$ cat src/rtl/fifo_pkg.sv
`default_nettype none
// ============================================================================
// Module      : fifo_pkg
// Description : Shared constants and helpers for the FIFO family (sync and
//               future async/CDC variants): width derivation and default
//               almost-full / almost-empty thresholds.
// Revision    : 1.0 - initial release
// ============================================================================
package fifo_pkg;

  // Pointers carry one extra wrap bit above the memory address bits.
  localparam int c_ptr_wrap_bits = 1;

  // Default thresholds: almost-empty at two words or fewer, almost-full
  // two words short of full.
  localparam int c_default_almost_empty_thr   = 2;
  localparam int c_default_almost_full_margin = 2;

  // Ceiling log2, valid for value >= 1.
  function automatic int clog2(input int value);
    int result;
    int remain;
    result = 0;
    remain = value - 1;
    while (remain > 0) begin
      result = result + 1;
      remain = remain >> 1;
    end
    return result;
  endfunction

  // Read/write pointer width for a given address width.
  function automatic int ptr_width(input int addr_length);
    return addr_length + c_ptr_wrap_bits;
  endfunction

  // Width needed to count 0..2^addr_length inclusive.
  function automatic int level_width(input int addr_length);
    return clog2((1 << addr_length) + 1);
  endfunction

endpackage
`default_nettype wire

$ cat src/rtl/fifo_sync_level_mem.sv
`default_nettype none
// ============================================================================
// Module      : fifo_sync_level_mem
// Description : Simple dual-port RAM with a synchronous write port and a
//               registered read port. The read register resets to zero and
//               holds its value when no read is issued; the array itself is
//               never cleared.
// Revision    : 1.0 - initial release
// ============================================================================
module fifo_sync_level_mem #(
  parameter int ADDR_LENGTH = 8,
  parameter int WORD_LENGTH = 8
) (
  input  logic                   i_clk,
  input  logic                   i_reset,
  input  logic                   i_wr_en,
  input  logic [ADDR_LENGTH-1:0] i_wr_addr,
  input  logic [WORD_LENGTH-1:0] i_wr_data,
  input  logic                   i_rd_en,
  input  logic [ADDR_LENGTH-1:0] i_rd_addr,
  output logic [WORD_LENGTH-1:0] o_rd_data
);

  localparam int c_depth = 1 << ADDR_LENGTH;

  logic [WORD_LENGTH-1:0] r_mem [0:c_depth-1];
  logic [WORD_LENGTH-1:0] r_rd_data;

  // Store the write word; storage is not reset.
  always_ff @(posedge i_clk) begin
    if (i_wr_en) begin
      r_mem[i_wr_addr] <= i_wr_data;
    end
  end

  // Register the addressed word on a read, otherwise keep the last word.
  always_ff @(posedge i_clk) begin
    if (i_reset) begin
      r_rd_data <= '0;
    end else if (i_rd_en) begin
      r_rd_data <= r_mem[i_rd_addr];
    end
  end

  assign o_rd_data = r_rd_data;

endmodule
`default_nettype wire

$ cat src/rtl/fifo_sync_level.sv
`default_nettype none
// ============================================================================
// Module      : fifo_sync_level
// Description : Single-clock FIFO with full 2^ADDR_LENGTH capacity, registered
//               read data plus valid strobe, a fill-level counter and
//               programmable almost-full / almost-empty flags.
//               Define FIFO_SYNC_ERR_FLAGS_EN to add sticky overflow/underflow
//               flags and the i_clear_flags input.
// Revision    : 1.0 - initial release
// ============================================================================
module fifo_sync_level
  import fifo_pkg::*;
#(
  parameter int ADDR_LENGTH      = 8,
  parameter int WORD_LENGTH      = 8,
  parameter int ALMOST_FULL_THR  = (1 << ADDR_LENGTH) - c_default_almost_full_margin,
  parameter int ALMOST_EMPTY_THR = c_default_almost_empty_thr
) (
  input  logic                   i_clk,
  input  logic                   i_reset,
  input  logic [WORD_LENGTH-1:0] i_data_in,
  input  logic                   i_write_en,
  input  logic                   i_read_en,
  output logic [WORD_LENGTH-1:0] o_data_out,
  output logic                   o_data_valid,
  output logic                   o_full,
  output logic                   o_empty,
  output logic                   o_almost_full,
  output logic                   o_almost_empty,
  output logic [ADDR_LENGTH:0]   o_level
`ifdef FIFO_SYNC_ERR_FLAGS_EN
  ,
  input  logic                   i_clear_flags,
  output logic                   o_overflow,
  output logic                   o_underflow
`endif
);

  localparam int c_ptr_w = ptr_width(ADDR_LENGTH);
  localparam int c_lvl_w = level_width(ADDR_LENGTH);

  localparam logic [c_ptr_w-1:0] c_ptr_one = c_ptr_w'(1);
  localparam logic [c_lvl_w-1:0] c_lvl_one = c_lvl_w'(1);
  localparam logic [c_lvl_w-1:0] c_af_thr  = c_lvl_w'(ALMOST_FULL_THR);
  localparam logic [c_lvl_w-1:0] c_ae_thr  = c_lvl_w'(ALMOST_EMPTY_THR);

  logic               w_wr_acc;
  logic               w_rd_acc;
  logic [c_ptr_w-1:0] r_wr_ptr;
  logic [c_ptr_w-1:0] r_rd_ptr;
  logic [c_ptr_w-1:0] w_wr_ptr_nxt;
  logic [c_ptr_w-1:0] w_rd_ptr_nxt;
  logic [c_lvl_w-1:0] r_level;
  logic [c_lvl_w-1:0] w_level_nxt;
  logic               w_full_nxt;
  logic               w_empty_nxt;
  logic               r_full;
  logic               r_empty;
  logic               r_almost_full;
  logic               r_almost_empty;
  logic               r_data_valid;

  // Acceptance uses the registered flags; reset cancels both operations.
  assign w_wr_acc = i_write_en & ~r_full  & ~i_reset;
  assign w_rd_acc = i_read_en  & ~r_empty & ~i_reset;

  // Next pointers, next level and the pointer-derived full/empty state.
  always_comb begin
    w_wr_ptr_nxt = r_wr_ptr;
    w_rd_ptr_nxt = r_rd_ptr;
    w_level_nxt  = r_level;
    if (w_wr_acc) begin
      w_wr_ptr_nxt = r_wr_ptr + c_ptr_one;
    end
    if (w_rd_acc) begin
      w_rd_ptr_nxt = r_rd_ptr + c_ptr_one;
    end
    case ({w_wr_acc, w_rd_acc})
      2'b10:   w_level_nxt = r_level + c_lvl_one;
      2'b01:   w_level_nxt = r_level - c_lvl_one;
      default: w_level_nxt = r_level;
    endcase
    // Equal pointers mean empty; same slot with opposite wrap bits means full.
    w_empty_nxt = (w_wr_ptr_nxt == w_rd_ptr_nxt);
    w_full_nxt  = (w_wr_ptr_nxt[ADDR_LENGTH-1:0] == w_rd_ptr_nxt[ADDR_LENGTH-1:0]) &&
                  (w_wr_ptr_nxt[c_ptr_w-1] != w_rd_ptr_nxt[c_ptr_w-1]);
  end

  // Pointers, level and all status flags register together from next state.
  always_ff @(posedge i_clk) begin
    if (i_reset) begin
      r_wr_ptr       <= '0;
      r_rd_ptr       <= '0;
      r_level        <= '0;
      r_full         <= 1'b0;
      r_empty        <= 1'b1;
      r_almost_full  <= 1'b0;
      r_almost_empty <= 1'b1;
    end else begin
      r_wr_ptr       <= w_wr_ptr_nxt;
      r_rd_ptr       <= w_rd_ptr_nxt;
      r_level        <= w_level_nxt;
      r_full         <= w_full_nxt;
      r_empty        <= w_empty_nxt;
      r_almost_full  <= (w_level_nxt >= c_af_thr);
      r_almost_empty <= (w_level_nxt <= c_ae_thr);
    end
  end

  // Valid strobe marks the cycle after each accepted read.
  always_ff @(posedge i_clk) begin
    if (i_reset) begin
      r_data_valid <= 1'b0;
    end else begin
      r_data_valid <= w_rd_acc;
    end
  end

  fifo_sync_level_mem #(
    .ADDR_LENGTH (ADDR_LENGTH),
    .WORD_LENGTH (WORD_LENGTH)
  ) u_mem (
    .i_clk     (i_clk),
    .i_reset   (i_reset),
    .i_wr_en   (w_wr_acc),
    .i_wr_addr (r_wr_ptr[ADDR_LENGTH-1:0]),
    .i_wr_data (i_data_in),
    .i_rd_en   (w_rd_acc),
    .i_rd_addr (r_rd_ptr[ADDR_LENGTH-1:0]),
    .o_rd_data (o_data_out)
  );

  assign o_data_valid   = r_data_valid;
  assign o_full         = r_full;
  assign o_empty        = r_empty;
  assign o_almost_full  = r_almost_full;
  assign o_almost_empty = r_almost_empty;
  assign o_level        = r_level;

`ifdef FIFO_SYNC_ERR_FLAGS_EN
  logic w_overflow_set;
  logic w_underflow_set;
  logic r_overflow;
  logic r_underflow;

  assign w_overflow_set  = i_write_en & r_full;
  assign w_underflow_set = i_read_en  & r_empty;

  // Sticky error flags: a set event beats a simultaneous clear.
  always_ff @(posedge i_clk) begin
    if (i_reset) begin
      r_overflow  <= 1'b0;
      r_underflow <= 1'b0;
    end else begin
      if (w_overflow_set) begin
        r_overflow <= 1'b1;
      end else if (i_clear_flags) begin
        r_overflow <= 1'b0;
      end
      if (w_underflow_set) begin
        r_underflow <= 1'b1;
      end else if (i_clear_flags) begin
        r_underflow <= 1'b0;
      end
    end
  end

  assign o_overflow  = r_overflow;
  assign o_underflow = r_underflow;
`endif

endmodule
`default_nettype wire

$ cat config.mk
export PLATFORM = ihp-sg13g2
export DESIGN_NAME = fifo_sync_level
export DESIGN_NICKNAME = d
export VERILOG_FILES = /design/src/rtl/fifo_pkg.sv /design/src/rtl/fifo_sync_level_mem.sv /design/src/rtl/fifo_sync_level.sv
export SDC_FILE = /design/constraint.sdc
export NUM_CORES = 2
export LEC_CHECK = 0
export BUFFER_PORTS_ARGS = -buffer_cell sg13g2_buf_2
export CAP_MARGIN = 20
export CORE_MARGIN = 20
export CORE_UTILIZATION = 34
export DETAILED_ROUTE_END_ITERATION = 10
export SLEW_MARGIN = 10
export SYNTH_ARGS = -nofsm -noshare
export SYNTH_HDL_FRONTEND = slang
export SYNTH_SLANG_ARGS = --single-unit
$ cat constraint.sdc
create_clock -name i_clk -period 4.1 [get_ports i_clk]
set_input_delay 1.025 -clock i_clk [delete_from_list [all_inputs] [get_ports i_clk]]
set_output_delay 1.025 -clock i_clk [all_outputs]
set_load 0.05 [all_outputs]
Word level (Yosys, flattened, before mapping)

Memories as Yosys holds them, arrays and structs flattened. A register that Yosys moved wholly into a read port is not among the register bits.
Index checks and enable logic that the tools add are counted.

Logic and storage cells: 33
Memory bits (writable): 2,048
Register bits: 32
Output and inout port bits: 22
Memories: 1
Input port bits: 12

Memories:

| memory      | depth | bits a word | read ports | clocked after Yosys merged registers in | write ports | line                      | text |
|---|---|---|---|---|---|---|---|
| u_mem.r_mem | 256   | 8           | 1          | 1                                       | 1           | fifo_sync_level_mem.sv:26 | `logic [WORD_LENGTH-1:0] r_mem [0:c_depth-1];` |

Reductions and logical operators: 1
Add/subtract/negate cells: 4
Bitwise logic cells: 7
Equal/unequal tests: 5
Multiplexer cells: 5
Order comparisons: 2

Operators by type and width:

| cell                                                               | count |
|---|---|
| adder 9 x 1 -> 9 bit (second input constant)                       | 3 |
| 2-to-1 mux 9 bit                                                   | 2 |
| case mux 9 bit (2 select lines)                                    | 1 |
| == test 9 bit                                                      | 1 |
| greater-or-equal comparator 9 x 8 -> 1 bit (second input constant) | 1 |
| less-or-equal comparator 9 x 2 -> 1 bit (second input constant)    | 1 |
| subtractor 9 x 1 -> 9 bit (second input constant)                  | 1 |
| == test 8 bit                                                      | 1 |
| AND 1 bit                                                          | 4 |
| NOT 1 bit                                                          | 3 |
| == test 2 x 1 -> 1 bit (second input constant)                     | 1 |
| == test 2 bit (second input constant)                              | 1 |
| 2-to-1 mux 1 bit                                                   | 2 |
| logical AND 1 bit                                                  | 1 |
| inequality test 1 bit                                              | 1 |

Depth between registers and ports, before layout

Depth after elaboration: 6
Gate-level depth with buffers: 12

By module

Synthesis repeated with hierarchy kept, for this count alone.

Cells, all modules: 6,566
Area total of the unflattened synthesis: 181,367.8 um2

By module, submodules not included:

| module              | cells each | seq. area each (um2) | area an instance (um2) | times used |
|---|---|---|---|---|
| fifo_sync_level_mem | 6,352      | 100,721.0            | 177,926.0              | 1 |
| fifo_sync_level     | 214        | 1,567.6              | 3,441.8                | 1 |

Worst setup path after synthesis

Ideal clock, no wire load.

Path type: input -> register
Start point: input port i_reset
End point: register r_empty, in the netlist o_empty
Stages on the path: 11
Library setup time: 0.117 ns
Required time: 3.983 ns
Data arrival time: 2.219 ns
Setup slack: 1.764 ns
Cell sequence: buf_8 -> nand3b_1 -> buf_4 -> or2_1 -> buf_1 -> nor3_1 -> xnor2_1 -> xnor2_1 -> or3_1 -> a221oi_1 -> a21o_1

Longest elaborated chain between the ends: 4

Ends and longest elaborated chain:

| item                                | line                                         | text |
|---|---|---|
| from (decl)                         | fifo_sync_level.sv:20                        | `input logic i_reset,` |
| NOT 1 bit                           | fifo_sync_level.sv:64, fifo_sync_level.sv:65 |  |
| AND 1 bit (on tied branches)        | fifo_sync_level.sv:64, fifo_sync_level.sv:65 |  |
| 2-to-1 mux 9 bit (on tied branches) | fifo_sync_level.sv:72, fifo_sync_level.sv:75 |  |
| == test 9 bit                       | fifo_sync_level.sv:84                        | `w_empty_nxt = (w_wr_ptr_nxt == w_rd_ptr_nxt);` |
| to (signal assigned)                | fifo_sync_level.sv:104                       | `r_empty <= w_empty_nxt;` |
| to (decl)                           | fifo_sync_level.sv:58                        | `logic r_empty;` |

Several ways; a longest one is shown, not always the timed one.
A chain may end at the register's enable or synchronous reset.

==> results.tsv <==
stage	metric	value	unit
floorplanning	tap_cells	0	
setup_path	cp_data_arrival_time	3740	ps
logic_synthesis	synthCells	6647	
route	drt_first_pass_iters	5	
timing	fmax	293	MHz
setup_path	cp-end-kind	register	
floorplanning	rows	190	
grt	grt_pass1_wl	567000	um
logic_synthesis	ys_ff_latch	2088	
final_layout	drive_gt1_frac	0.0508	
floorplanning	start_util	0.342	
logic_synthesis	synth_comb_area_leader	multiplexers	
timing	drv_fanout	1	
setup_path	critPathMaxFanout	8	
status	outcome	finished with violations	
final_layout	nFillCells	29600	
clocking	cts_buffers	342	
floorplanning	die_h	763	um
final_layout	area_delta_synth_final	17.3	%
timing	rsz0062_at_grt	no	
logic_synthesis	synth_common_cells	mux2_1 (2128), dfrbpq_1 (2088), mux4_1 (526)	
timing	setup_slack	688	ps
final_layout	multi_input_comb_area	68400	um^2
logic_synthesis	syn_avg_cell_area	26.7	um^2
logic_synthesis	synth_compound_area_frac	0.0155	
setup_path	max_stage_delay	650	ps
setup_path	startpoint	r_rd_ptr[3]$_SDFF_PP0_	
logic_synthesis	synth_most_common_cell	mux2_1	
timing	min_period	3410	ps
worst_hold_path	min_path_type	register to register	
floorplanning	die-area	582000	um^2
floorplanning	fp.dieW	763	um
power_and_ir_drop	irDropWorstVdd	0.00969	V
timing	fin_skew	20.0	ps
timing	slew_headroom	0.573	
route	vias_per_cell	6.45	
grt	antenna_found_initial	4	
setup_path	cp_cell_sequence	buf_1 > buf_1 > nor2b_1 > buf_4 > buf_1 > nand3_1 > nand3_1 > a221oi_1 > nor4_1 > nor3_1 > o21ai_1	
final_layout	regArea	102000	um^2
clocking	cts_hold_buf	0	
route	wl	402000	um
logic_synthesis	yosys.area.top_type	dfrbpq_1	
timing	setup_viol	0	
setup_path	worstSetupPathType	register to register	
setup_path	cpMostUsedCell	buf_1	
route	wl_per_cell	44.2	um
grt	grt_pass1_vias	63400	
logic_synthesis	synth-simple-area-share	0.0363	
clocking	path_clk_slew	30	ps
setup_path	r2r-start	r_rd_ptr[3]$_SDFF_PP0_	
logic_synthesis	synth-seq-area-share	0.576	
status	violations	fanout limit	
logic_synthesis	synthXorXnorAreaFrac	0.00286	
worst_hold_path	min_from	u_mem.r_mem[78][5]$_DFFE_PP_	
floorplanning	ios	34	
timing	slew_violations	0	
clocking	cts_setup_buffers	0	
placement	io_buffers	33	
clocking	clock_path_buffers	4	
route	vias	58700	
placement	place.gp.congestion	0.491	
grt	grt_max_degree	17	
clocking	cts.sinks	2088	
placement	dp_hpwl	304000	um
route	drc_errors	0	
timing	tns	0	ps
setup_path	critPathRequiredTime	4430	ps
floorplanning	core_area	519000	um^2
logic_synthesis	ys.flop_type	dfrbpq_1	
final_layout	nets	9094	
clocking	cts-htree-levels	6	
logic_synthesis	yosysWarnings	1	
route	drt-initial-drc-count	3393	
clocking	cts_tree	built	
grt	track_usage	0.0864	
power_and_ir_drop	p_per_area	236	nW/um^2
timing	fin_crit_sh	0.832	
logic_synthesis	ys_top_cells_by_area	dfrbpq_1 (58%), mux2_1 (22%), mux4_1 (11%)	
clocking	cts_resized	0	
clocking	clkLatencyLatePin	470	ps
run	maxCapViolCount	0	
logic_synthesis	synth_area	178000	um^2
route	final_antenna_net_count	0	
timing	worst_pin_slew	1070	ps
timing	hold_violations	0	
logic_synthesis	ys_types	34	
grt	grt_overflow	0	
power_and_ir_drop	power.total	49.2	mW
power_and_ir_drop	power_leakage	20800	nW
logic_synthesis	yosysTopAreaCellShare	0.576	
placement	preCtsSetupSlack	695	ps
setup_path	critical_path.slowest_cell	nor4_1	
clocking	cts-root-buf	buf_16	
logic_synthesis	synthMuxAreaShare	0.330	
setup_path	worstSetupStartpointType	register	
-- stage by stage --
stage	utilization	hold slack (ps)	instance area, um^2	std cells
after floorplan	-	297	193000	8734
after global placement	0.370	306	192000	8738
after detailed placement	0.370	308	192000	8738
after CTS	0.401	317	208000	9095
after global routing	0.401	320	208000	9095
final	0.401	314	208000	9096
-- final timing paths --
kind,to,slack [ps],cells after the start
setup / recovery,u_mem.o_rd_data[3]$_SDFFE_PP0P_,690,11
hold / removal,u_mem.r_mem[78][5]$_DFFE_PP_,310,1
setup reg to reg,u_mem.o_rd_data[3]$_SDFFE_PP0P_,690,11
hold reg to reg,u_mem.r_mem[78][5]$_DFFE_PP_,310,1
-- flip-flops by register name, summed over array words and instances, names as in the netlist --
signal	cells
o_almost_empty	1
o_almost_full	1
o_data_valid	1
o_empty	1
o_full	1
o_level	9
r_rd_ptr	9
r_wr_ptr	9
u_mem.o_rd_data	8
u_mem.r_mem	2048
-- report_power, final --
| group | switching [mW] | total [mW] | internal, mW |
|---|---|---|---|
| clock network | 6.48 | 19.2 | 12.7 |
| logic | 1.09 | 2.25 | 1.16 |
| registers | 0.0633 | 27.8 | 27.8 |
-- worst max-delay path: cells and delay by family (launching register included) --
| family | cells | cell delay [ps] |
|---|---|---|
| AND/OR/NAND/NOR | 5 | 1700 |
| buffers and inverters | 4 | 1070 |
| flip-flops | 1 | 270 |
| AO/OA/AOI/OAI | 2 | 250 |
-- cell type report --
type / count / area share
clock buffer: 357 / 0.0777
timing repair buffer: 813 / 0.0298
inverter: 17 / 0.000444
multi-input combinational: 3732 / 0.328
tie: 2088 / 0.0727
antenna: 1 / 0.0000261
sequential: 2088 / 0.491
-- cells by family (layout without fill, tap and decap cells) --
group / after synthesis / in the layout
xor gates and xnor gates: 35 / 35
DFF: 2088 / 2088
and+or+nand+nor: 778 / 778
AOI/OAI and AO/OA: 265 / 265
buffers and inverters: 826 / 1187
muxes: 2654 / 2654
other: 1 / 2089
-- layout by cell type, fill, tap and decap left out, types with 61 or more instances in the layout --
master and n:
mux2_1 2128, dfrbpq_1 2088, tiehi 2088, buf_1 712, mux4_1 526, buf_16 357
nand2_1 329, nor2_1 122, o21ai_1 89, buf_2 87, nand2b_1 82, a22oi_1 69
a21oi_1 64, nand3_1 61
-- metal layers --
layer / up-vias / share of wire / routed length (um) / GRT usage
Metal1: 29200 / - / - / -
Metal4: 27 / 0.032 / 12700 / 0.00322
Metal2: 28100 / 0.50 / 200000 / 0.197
Metal5: - / 0.0017 / 686 / 0.000432
Metal3: 1320 / 0.47 / 188000 / 0.149
No activity file was read; power rests on OpenSTA's default activity.
